File: config.mk
export PLATFORM = asap7
export DESIGN_NAME = jtag_master
export DESIGN_NICKNAME = d
export VERILOG_FILES = /design/src/rtl/jtag_master.sv
export SDC_FILE = /design/constraint.sdc
export NUM_CORES = 1
export LEC_CHECK = 0
export BUFFER_PORTS_ARGS = -buffer_cell BUFx4_ASAP7_75t_R
export CAP_MARGIN = 40
export CORE_MARGIN = 1.2
export CORE_UTILIZATION = 60
export CORNER = TC
export DETAILED_ROUTE_END_ITERATION = 8
export PLACE_DENSITY = 0.91
export SYNTH_ARGS = -nofsm -noshare
export SYNTH_HDL_FRONTEND = slang
export SYNTH_SLANG_ARGS = --single-unit
File: constraint.sdc
# times in ps, capacitances in fF
create_clock -name clk -period 1180 [get_ports clk]
set_clock_uncertainty 10 [all_clocks]
set_input_delay 295 -clock clk [delete_from_list [all_inputs] [get_ports clk]]
set_output_delay 295 -clock clk [all_outputs]
set_load 3 [all_outputs]
File: src/rtl/jtag_master.sv
`default_nettype none
// jtag_master: command-driven JTAG master that issues TLR sequences and IR/DR scans to a TAP.
// Define JTAG_MASTER_CMD_RESET_EN to honour cmd_reset as a TLR command. Rev 1.0
module jtag_master #(
  parameter int REGISTER_SIZE = 32,
  parameter int IR_SIZE       = 4,
  parameter int CLK_DIV       = 2
) (
  input  logic                           clk,
  input  logic                           rst,
  input  logic                           cmd_valid,
  output logic                           cmd_ready,
  input  logic                           cmd_ir,
  input  logic                           cmd_reset,
  input  logic [$clog2(REGISTER_SIZE):0] cmd_len,
  input  logic [REGISTER_SIZE-1:0]       cmd_data,
  output logic                           rsp_valid,
  output logic [REGISTER_SIZE-1:0]       rsp_data,
  output logic                           tck,
  output logic                           tms,
  output logic                           tdi,
  input  logic                           tdo
);

  localparam int LW = $clog2(REGISTER_SIZE) + 1;
  localparam int IW = (LW > 1) ? LW - 1 : 1;
  localparam int DW = (CLK_DIV > 1) ? $clog2(CLK_DIV) : 1;
  localparam logic [DW-1:0] DIV_MAX = DW'(CLK_DIV - 1);
  localparam logic [LW-1:0] REG_LEN = LW'(REGISTER_SIZE);
  localparam logic [LW-1:0] IR_LEN  = LW'(IR_SIZE);
  localparam logic [LW-1:0] TLR_LEN = LW'(6);

  typedef enum logic [2:0] {
    TLR_SEQ, IDLE, SELECT, SHIFT, EXIT_UPDATE, RETURN, DONE
  } state_t;

  state_t                   state;
  logic [DW-1:0]            div;
  logic [LW-1:0]            cnt;
  logic [LW-1:0]            len;
  logic [REGISTER_SIZE-1:0] data;
  logic                     is_ir;
  logic                     tlr_cmd;

  logic                     running;
  logic                     tick;
  logic                     rise;
  logic                     fall;
  logic [LW-1:0]            nxt;
  logic [LW-1:0]            sel_len;
  logic [LW-1:0]            eff_len;
  logic [REGISTER_SIZE-1:0] ir_data;
  logic                     do_tlr;

  assign running = (state != IDLE) && (state != DONE);
  assign tick    = (div == DIV_MAX);
  assign rise    = running && tick && !tck;
  assign fall    = running && tick && tck;
  assign nxt     = cnt + LW'(1);
  // IR path passes through Select-IR, so it needs one extra TMS=1 cycle.
  assign sel_len = is_ir ? LW'(4) : LW'(3);
  assign eff_len = ((cmd_len == '0) || (cmd_len > REG_LEN)) ? REG_LEN : cmd_len;

  always_comb begin
    ir_data = '0;
    for (int i = 0; i < REGISTER_SIZE; i++) begin
      if (i < IR_SIZE) ir_data[i] = cmd_data[i];
    end
  end

`ifdef JTAG_MASTER_CMD_RESET_EN
  assign do_tlr = cmd_reset;
`else
  logic unused_cmd_reset;
  assign unused_cmd_reset = cmd_reset;
  assign do_tlr = 1'b0;
`endif

  // TMS/TDI are only updated on the CLK that drops TCK; TDO is taken on the CLK that raises it.
  always_ff @(posedge clk or posedge rst) begin
    if (rst) begin
      state     <= TLR_SEQ;
      div       <= '0;
      cnt       <= '0;
      len       <= '0;
      data      <= '0;
      is_ir     <= 1'b0;
      tlr_cmd   <= 1'b1;
      tck       <= 1'b0;
      tms       <= 1'b1;
      tdi       <= 1'b0;
      cmd_ready <= 1'b0;
      rsp_valid <= 1'b0;
      rsp_data  <= '0;
    end else begin
      rsp_valid <= 1'b0;
      if (running) begin
        if (tick) begin
          div <= '0;
          tck <= ~tck;
        end else begin
          div <= div + DW'(1);
        end
      end
      if (rise && (state == SHIFT)) rsp_data[cnt[IW-1:0]] <= tdo;

      case (state)
        IDLE: begin
          if (cmd_valid && cmd_ready) begin
            cmd_ready <= 1'b0;
            rsp_data  <= '0;
            cnt       <= '0;
            tms       <= 1'b1;
            tdi       <= 1'b0;
            tlr_cmd   <= do_tlr;
            is_ir     <= cmd_ir;
            len       <= cmd_ir ? IR_LEN : eff_len;
            data      <= cmd_ir ? ir_data : cmd_data;
            state     <= do_tlr ? TLR_SEQ : SELECT;
          end
        end
        TLR_SEQ: begin
          if (fall) begin
            if (nxt < TLR_LEN) begin
              cnt <= nxt;
              tms <= (nxt < LW'(5));
            end else begin
              cnt   <= '0;
              state <= DONE;
            end
          end
        end
        SELECT: begin
          if (fall) begin
            if (nxt < sel_len) begin
              cnt <= nxt;
              tms <= (nxt < (sel_len - LW'(2)));
            end else begin
              cnt   <= '0;
              tms   <= (len == LW'(1));
              tdi   <= data[0];
              state <= SHIFT;
            end
          end
        end
        SHIFT: begin
          if (fall) begin
            if (nxt < len) begin
              cnt <= nxt;
              tms <= (nxt == (len - LW'(1)));
              tdi <= data[nxt[IW-1:0]];
            end else begin
              cnt   <= '0;
              tms   <= 1'b1;
              tdi   <= 1'b0;
              state <= EXIT_UPDATE;
            end
          end
        end
        EXIT_UPDATE: begin
          if (fall) begin
            tms   <= 1'b0;
            state <= RETURN;
          end
        end
        RETURN: begin
          if (fall) state <= DONE;
        end
        DONE: begin
          cmd_ready <= 1'b1;
          rsp_valid <= ~tlr_cmd;
          state     <= IDLE;
        end
        default: state <= TLR_SEQ;
      endcase
    end
  end

endmodule
`default_nettype wire
==> impl_metrics.csv, run 1 <==
group,metric,value,unit
detailed_routing,m4_length,162,µm
detailed_routing,routedWlPerCell,1.813,µm
setup_path,cp.arrival,584,ps
yosys,syn_avg_cell_area,0.1323,µm²
global_routing,gr-total-overflow,0,
clock_network,numCtsBuffers,9,
global_routing,grt_pass1_wl,2448,µm
global_routing,track_usage,9.577,%
setup_path,crit_fanout,51,
yosys,yosys_register_bits,87,
yosys,yosysTopAreaCell,"DFFASRHQNx1",
finish,drive_above_1_share,25.00,%
floorplanning,num_rows,41,
placed_design,portBuffers,79,
global_routing,grt_pass1_vias,5320,
sta,worst_slew_pin_slew,192.3,ps
floorplanning,io_pins,81,
power,p_leak,0.07653,µW
global_routing,grt_max_degree,52,
sta,fin_tns_setup,0,ps
sta,fmax,1.863,GHz
yosys,yosysMostFrequentCell,"INVx1",
clock_network,cts-root-buf,"BUFx4",
power,finalPower,119.7,µW
sta,drv_slew,0,
detailed_routing,drt_pass1_iterations,4,
clock_network,htreeDepth,3,
sta,grt_setup_unrepaired,"false",
sta,setup-violations-final,0,
clock_network,postCtsSetupBuffers,0,
floorplanning,die_x,13.70,µm
floorplanning,die_area,187.6,µm²
finish,insertedDiodeCount,0,
job,max_cap_viol_count,0,
power,powerDensity,1334,mW/mm²
detailed_routing,wl_m3,761,µm
detailed_routing,routed_wl,1454,µm
clock_network,cts_tree,"done",
finish,multiInputGateArea,36.26,µm²
clock_network,clk_latency,65,ps
finish,syn2layout_area_growth,17.13,%
floorplanning,die_h,13.70,µm
placed_design,routabilityCongestion,0.5896,
sta,hold_violations,0,
detailed_routing,vias,5587,
yosys,synth_top_area_share,43.06,%
floorplanning,start_util,61.60,%
detailed_routing,drt-m2-wl,486,µm
sta,min_period,536.7,ps
yosys,synthCells,579,
yosys,synth_area_leaders,"DFFASRHQNx1, AND3x1, OR3x1",
yosys,synth_warnings,1,
power,peakVddDrop,0.0009224,V
yosys,syn_area,76.59,µm²
detailed_routing,drc_errors,0,
yosys,yosysUniqueCellTypes,35,
setup_path,path_class,"in2reg",
yosys,synth_common_cells,"INVx1, DFFASRHQNx1, AND3x1",
sta,fin_crit_sh,45.48,%
detailed_routing,viasPerCell,6.966,
yosys,synthFlopType,"DFFASRHQNx1",
detailed_routing,ant_nets,0,
clock_network,clk_pin_slew,24,ps
sta,slew_headroom,39.90,%
placed_design,dp_hpwl,1067,µm
clock_network,cts_buffer_depth,2,
finish,fillers,634,
finish,finalNetCount,760,
worst_hold_path,hp-class,"reg2reg",
clock_network,clock-sinks,87,
floorplanning,core,124.3,µm²
clock_network,ctsResizeCount,0,
setup_path,required,1228,ps
finish,regArea,32.98,µm²
setup_path,r2r_slack,717,ps
setup_path,cp-start-kind,"input port",
yosys,ys_seq_area_share,43.06,%
detailed_routing,drtIter0Drc,168,
clock_network,postCtsHoldBufs,0,
sta,hold_slack,48.03,ps
status,outcome,"completed",
yosys,synthArstFlopShare,100.0,%
setup_path,critPathCaptureType,"register",
==> per-layer routing <==
| metal | vias up | GRT usage [%] | part of all wire (%) |
|---|---|---|---|
| M1 | 2135 | - | - |
| M2 | 3019 | 21.12 | 33 |
| M3 | 381 | 20.20 | 52 |
| M4 | 52 | 2.815 | 11 |
| M5 | 0 | 2.607 | 3.0 |
| M6 | 0 | 0 | 0 |
| M7 | - | 0 | 0 |
==> layout make-up <==
class	count	area share [%]
clock buffer	14	1.869
clock inverter	1	0.1138
inverter	90	4.421
multi-input combinational	358	40.42
sequential	87	36.76
tap	82	2.665
tie	87	4.242
timing repair buffer	83	9.508
==> per-stage QoR <==
stage	instances	utilization [%]	setup WS (ps)	cell area (µm²)
3_5_place_dp	786	70.56	580.5	87.73
6_report	802	72.15	643.4	89.71
3_3_place_gp	786	70.56	584.4	87.73
4_1_cts	801	71.99	647.7	89.51
5_1_grt	802	72.15	645.9	89.71
2_1_floorplan	665	-	541.1	80.35
==> kinds of logic (layout without fill, tap and decap cells) <==
kind of cell / after synthesis / count (layout) / synth area share [%]
AOI/OAI and AO/OA: 139 / 139 / 20.35
xor gates and xnor gates: 14 / 14 / 2.951
buffers and inverters: 133 / 188 / 9.537
DFF: 87 / 87 / 43.06
other: 1 / 87 / 0.05711
and+or+nand+nor: 205 / 205 / 24.04
==> cell usage in the layout, fill, tap and decap left out, types with 3 or more instances in the layout <==
cell,count
INVx1,89
BUFx4,88
DFFASRHQNx1,87
TIEHIx1,87
AND3x1,68
OR3x1,47
AO21x1,44
NAND2x1,41
OA211x2,31
OAI21x1,24
NOR2x1,16
OA21x2,16
XNOR2x2,12
OR2x2,10
OR4x1,7
AND2x2,6
OAI22x1,5
AOI211x1,5
AOI21x1,5
BUFx10,4
AND5x1,3
AND4x1,3
BUFx3,3
==> critical path, cell delays in order <==
cell     delay, ps
BUFx4           22
INVx1            9
OR4x1           98
BUFx3           78
OA211x2         68
==> power by group <==
| part | leakage [µW] | internal, µW | switching [µW] | total [µW] |
|---|---|---|---|---|
| registers | 0.0131 | 52.0 | 0.553 | 52.6 |
| clock network | 0.00226 | 26.5 | 28.5 | 55.1 |
| logic | 0.0612 | 5.32 | 6.68 | 12.1 |
==> sequential cells by signal, summed over array words and instances (netlist names) <==
signal	flops
tms	1
tlr_cmd	1
tck	1
is_ir	1
rsp_data	32
state	3
tdi	1
data	32
cmd_ready	1
div	1
cnt	6
rsp_valid	1
len	6
==> worst paths after layout <==
check	from	end	cells past startpoint
hold reg to reg	tdi	tdi	1
setup / recovery	cmd_valid	rsp_data[11]	5
hold / removal	tdi	tdi	1
min in group asynchronous	rst	data[27]	2
max in group asynchronous	rst	tlr_cmd	3
setup reg to reg	cnt[0]	cnt[1]	7
(Power assumes the default switching activity.)
==> run 2, diff against run 1 <==
--- a/config.mk
+++ b/config.mk
@@ -8,10 +8,10 @@
 export BUFFER_PORTS_ARGS = -buffer_cell BUFx4_ASAP7_75t_R
 export CAP_MARGIN = 40
 export CORE_MARGIN = 1.2
-export CORE_UTILIZATION = 60
+export CORE_UTILIZATION = 53
 export CORNER = TC
 export DETAILED_ROUTE_END_ITERATION = 8
-export PLACE_DENSITY = 0.91
+export PLACE_DENSITY = 0.86
 export SYNTH_ARGS = -nofsm -noshare
 export SYNTH_HDL_FRONTEND = slang
 export SYNTH_SLANG_ARGS = --single-unit
==> constraint.sdc (replaced) <==
# times in ps, capacitances in fF
create_clock -name clk -period 460 [get_ports clk]
set_clock_uncertainty 10 [all_clocks]
set_input_delay 115 -clock clk [delete_from_list [all_inputs] [get_ports clk]]
set_output_delay 115 -clock clk [all_outputs]
set_load 3 [all_outputs]
==> impl_metrics.csv, run 2 (synthesis results as in run 1) <==
group,metric,value,unit
sta,fin_ws,47.31,ps
sta,fin_tns_setup,0,ps
detailed_routing,viasPerCell,6.895,
finish,final_common_cell,"INVx1",
setup_path,cp-start-kind,"register",
power,peakVddDrop,0.001806,V
setup_path,worst-path-stages,7,
detailed_routing,vias,5626,
sta,grt_setup_unrepaired,"false",
power,powerDensity,3457,mW/mm²
placed_design,routabilityCongestion,0.6191,
status,outcome,"completed",
clock_network,postCtsSetupBuffers,0,
floorplanning,die_h,14.42,µm
clock_network,clk_latency,66,ps
worst_hold_path,hold_start,"tdi",
finish,syn2layout_area_growth,18.62,%
setup_path,path_class,"reg2reg",
floorplanning,start_util,55.28,%
sta,fin_crit_sh,89.72,%
worst_hold_path,hp-class,"reg2reg",
global_routing,grt_pass1_vias,5174,
finish,drive_above_1_share,26.03,%
setup_path,critPathCaptureType,"register",
global_routing,grt_max_degree,41,
setup_path,crit_fanout,10,
setup_path,crit_start,"cnt[2]",
placed_design,dp_hpwl,1123,µm
clock_network,cts_tree,"done",
setup_path,path_buf_inv,0,
setup_path,r2r_slack,47,ps
setup_path,required,499,ps
floorplanning,num_rows,43,
setup_path,cp_slowest_stage_delay,98,ps
clock_network,cts_buffer_depth,2,
sta,setup-violations-final,0,
power,p_leak,0.07800,µW
worst_hold_path,hold_depth,1,
sta,fmax,2.423,GHz
sta,min_period,412.7,ps
finish,reg_top3,"data (32), rsp_data (32)",
detailed_routing,ant_nets,0,
sta,worst_slew_pin_slew,186.2,ps
finish,utilization,65.57,%
detailed_routing,drt_pass1_iterations,4,
setup_path,critical-path-top-delay-family,"simple AND/OR/NAND/NOR gates",
setup_path,reg2reg_to,"cnt[1]",
floorplanning,die_area,208.0,µm²
clock_network,clk_pin_slew,27,ps
sta,drv_slew,0,
finish,insertedDiodeCount,0,
worst_hold_path,whs_endpoint,"tdi",
setup_path,cp.arrival,451,ps
global_routing,gr-total-overflow,0,
floorplanning,io_pins,81,
sta,slew_headroom,41.83,%
global_routing,track_usage,8.822,%
floorplanning,core,138.6,µm²
global_routing,grt_pass1_wl,2457,µm
sta,hold_violations,0,
clock_network,htreeDepth,3,
finish,finalNetCount,769,
setup_path,critical_path.cell_chain,"OR5x1 > XNOR2x1 > OA211x2 > AO211x2 > NAND2x1 > AND2x2 > AO221x2",
placed_design,portBuffers,79,
setup_path,rr_worst_depth,7,
placed_design,place_ws,57.58,ps
detailed_routing,routed_wl,1489,µm
clock_network,ctsResizeCount,0,
setup_path,timing.rr.start,"cnt[2]",
floorplanning,die_x,14.42,µm
clock_network,cts-root-buf,"BUFx4",
detailed_routing,drtIter0Drc,75,
finish,layout_common_cells,"INVx1, BUFx4, DFFASRHQNx1, TIEHIx1, AND3x1",
detailed_routing,drc_errors,0,
detailed_routing,routedWlPerCell,1.825,µm
setup_path,slowest_stage,"DFFASRHQNx1",
finish,fillers,694,
clock_network,postCtsHoldBufs,0,
clock_network,numCtsBuffers,9,
clock_network,clock-sinks,87,
job,max_cap_viol_count,0,
run 2: cell types whose count changed in the layout (fill, tap and decap cells not counted), sizes merged:
| cell | delta |
|---|---|
| CKINVDC | +1 |
| INV | +2 |
| BUF | +7 |
run 2: area by class of cell:
cell class              instances  area (µm²)  area share, %
well taps                      86       2.508          2.760
multi-input cells             358       36.26          39.91
clock buffers                  12       1.531          1.685
tie cells                      87       3.805          4.189
flip-flops and latches         87       32.98          36.30
clock inverters                 4      0.5978         0.6580
repair buffers                 92       9.200          10.13
inverters                      90       3.966          4.365
run 2: through the flow:
stage / std cells / total power, µW / area [µm²] / hold WS (ps)
finish: 816 / 314.0 / 90.85 / 47.72
global route: 816 / 323.8 / 90.85 / 49.26
CTS: 816 / 314.6 / 90.85 / 47.41
detailed placement: 800 / 170.4 / 88.72 / 48.45
global placement: 800 / 169.8 / 88.72 / 48.37
floorplan: 665 / 156.5 / 80.35 / 45.18
run 2: report_power, final:
group	switching [µW]	internal [µW]
Clock	80.5	67.6
Sequential	1.45	133
Combinational	17.1	14.0
Total	99.1	215
run 2: worst max-delay path by stage:
stage,endpoint,slack (ps)
6_report,cnt[1],47
2_1_floorplan,tlr_cmd,1
5_1_grt,cnt[1],40
4_1_cts,cnt[1],51
3_3_place_gp,cnt[1],62
3_5_place_dp,cnt[1],58
run 2: routing by layer:
layer  wire (µm)  GRT usage (%)  vias up
M7             0              0        -
M6             0              0        0
M5            41          2.283        0
M4           162          2.566       51
M3           775          18.58      386
M2           508          19.51     3036
M1             -              -     2153
run 2: worst reg2reg max path: stages (launching register included):
cell and delay (ps):
DFFASRHQNx1 98, OR5x1 82, XNOR2x1 37, OA211x2 46, AO211x2 37, NAND2x1 28
AND2x2 29, AO221x2 29
==> run 3, diff against run 2 <==
--- a/config.mk
+++ b/config.mk
@@ -7,6 +7,7 @@
 export LEC_CHECK = 0
 export BUFFER_PORTS_ARGS = -buffer_cell BUFx4_ASAP7_75t_R
 export CAP_MARGIN = 40
+export CORE_ASPECT_RATIO = 1.75
 export CORE_MARGIN = 1.2
 export CORE_UTILIZATION = 53
 export CORNER = TC
==> impl_metrics.csv, run 3 (synthesis results as in run 1) <==
group,metric,value,unit
status,outcome,"completed",
clock_network,clk_latency,66,ps
power,peakVddDrop,0.001504,V
finish,reg_top3,"data (32), rsp_data (32)",
sta,grt_setup_unrepaired,"false",
detailed_routing,drt-m2-wl,450,µm
setup_path,path_class,"reg2reg",
placed_design,dp_hpwl,1176,µm
floorplanning,start_util,54.23,%
sta,hold_slack,47.94,ps
clock_network,postCtsSetupBuffers,0,
detailed_routing,ant_nets,0,
floorplanning,io_pins,81,
power,power.net_switching,99.40,µW
setup_path,crit_fanout,8,
clock_network,ctsResizeCount,0,
detailed_routing,drt_pass1_iterations,4,
placed_design,routabilityCongestion,0.5601,
setup_path,timing.rr.start,"cnt[1]",
power,clock_power_share,42.6,%
power,p_comb_share,10.8,%
clock_network,cts_tree,"done",
power,p_seq_share,46.6,%
detailed_routing,viasPerCell,6.550,
finish,syn2layout_area_growth,19.17,%
floorplanning,core,141.2,µm²
sta,hold_violations,0,
global_routing,grt_pass1_wl,2501,µm
setup_path,slowest_stage,"DFFASRHQNx1",
floorplanning,die_x,11.49,µm
clock_network,postCtsHoldBufs,0,
detailed_routing,routedWlPerCell,1.775,µm
detailed_routing,wl_m3,873,µm
clock_network,clk_pin_slew,29,ps
setup_path,critPathCaptureType,"register",
sta,min_period,404.2,ps
sta,worst_slew_pin_slew,183.1,ps
global_routing,gr-total-overflow,0,
placed_design,portBuffers,79,
setup_path,required,501,ps
sta,slew_headroom,42.78,%
job,max_cap_viol_count,0,
finish,fillers,746,
detailed_routing,drtIter0Drc,128,
detailed_routing,vias,5535,
finish,finalNetCount,769,
floorplanning,die_area,210.2,µm²
setup_path,cp.arrival,445,ps
global_routing,grt_pass1_vias,5405,
floorplanning,num_rows,58,
worst_hold_path,hold_start,"tdi",
sta,fin_crit_sh,87.87,%
sta,fin_tns_setup,0,ps
setup_path,crit_start,"cnt[1]",
power,p_int,189.5,µW
worst_hold_path,hp-class,"reg2reg",
finish,drive_above_1_share,25.93,%
power,powerDensity,3166,mW/mm²
setup_path,cp-start-kind,"register",
detailed_routing,routed_wl,1500,µm
finish,utilization,64.63,%
detailed_routing,m4_length,116,µm
sta,drv_slew,0,
clock_network,numCtsBuffers,9,
sta,setup-violations-final,0,
detailed_routing,drc_errors,0,
finish,layout_common_cells,"INVx1, BUFx4, DFFASRHQNx1, TIEHIx1, AND3x1",
finish,insertedDiodeCount,0,
power,switching_share,34.40,%
finish,final_common_cell,"INVx1",
clock_network,clock-sinks,87,
global_routing,grt_max_degree,52,
setup_path,cp_slowest_stage_delay,95,ps
power,p_leak,0.07736,µW
clock_network,cts_buffer_depth,2,
clock_network,htreeDepth,3,
clock_network,cts-root-buf,"BUFx4",
sta,fmax,2.474,GHz
floorplanning,die_h,18.30,µm
setup_path,critical_path.cell_chain,"OR5x1 > XNOR2x1 > OA211x2 > AO211x2 > NAND2x1 > AND2x2 > AO221x2",
global_routing,track_usage,8.865,%
run 3: changes by cell type in the layout (fill, tap and decap cells not counted), sizes merged:
cell,before,now
BUF,104,101
INV,93,95
run 3: path summary, 6_finish.rpt:
| path | to | slack [ps] | depth (start not counted) |
|---|---|---|---|
| setup / recovery | cnt[1] | 56 | 7 |
| setup reg to reg | cnt[1] | 56 | 7 |
| min in group asynchronous | rsp_data[26] | 73 | 2 |
| hold reg to reg | tdi | 48 | 1 |
| max in group asynchronous | state[2] | 256 | 3 |
| hold / removal | tdi | 48 | 1 |
run 3: per-layer routing:
metal | part of all wire, % | vias to the layer above | global-route usage [%]
M1 | - | 2152 | -
M3 | 58 | 318 | 20.68
M5 | 3.9 | 0 | 3.057
M6 | 0 | 0 | 0
M2 | 30 | 3008 | 16.66
M7 | 0 | - | 0
M4 | 7.7 | 57 | 2.327
run 3: power groups by stage:
| stage | clock network (µW) | registers, µW | logic, µW |
|---|---|---|---|
| 2_1_floorplan | 0 | 139 | 17.3 |
| 3_3_place_gp | 0 | 139 | 30.5 |
| 3_5_place_dp | 0 | 139 | 30.9 |
| 4_1_cts | 123 | 135 | 30.9 |
| 5_1_grt | 131 | 135 | 33.0 |
| 6_report | 123 | 135 | 31.1 |
run 3: layout make-up:
| type | instances | area [µm²] | share of cell area [%] |
|---|---|---|---|
| repair buffers | 92 | 9.200 | 10.08 |
| tie cells | 87 | 3.805 | 4.169 |
| multi-input cells | 358 | 36.26 | 39.73 |
| flip-flops and latches | 87 | 32.98 | 36.13 |
| well taps | 116 | 3.383 | 3.706 |
| clock buffers | 9 | 0.9185 | 1.006 |
| inverters | 90 | 3.966 | 4.345 |
| clock inverters | 6 | 0.7582 | 0.8307 |
run 3: critical path: cells and delay by family (launching register included):
| family | cells | cell delay, ps |
|---|---|---|
| flops | 1 | 95 |
| compound gates | 3 | 113 |
| simple gates | 3 | 133 |
| xor+xnor | 1 | 36 |
run 3: through the flow:
stage | std cells | setup WS, ps | total power (µW) | area (µm²)
4_1_cts | 845 | 60.80 | 289.0 | 91.27
3_3_place_gp | 830 | 65.09 | 169.7 | 89.59
2_1_floorplan | 665 | 1.114 | 156.5 | 80.35
3_5_place_dp | 830 | 58.92 | 170.1 | 89.59
6_report | 845 | 55.80 | 289.0 | 91.27
5_1_grt | 845 | 50.98 | 298.2 | 91.27
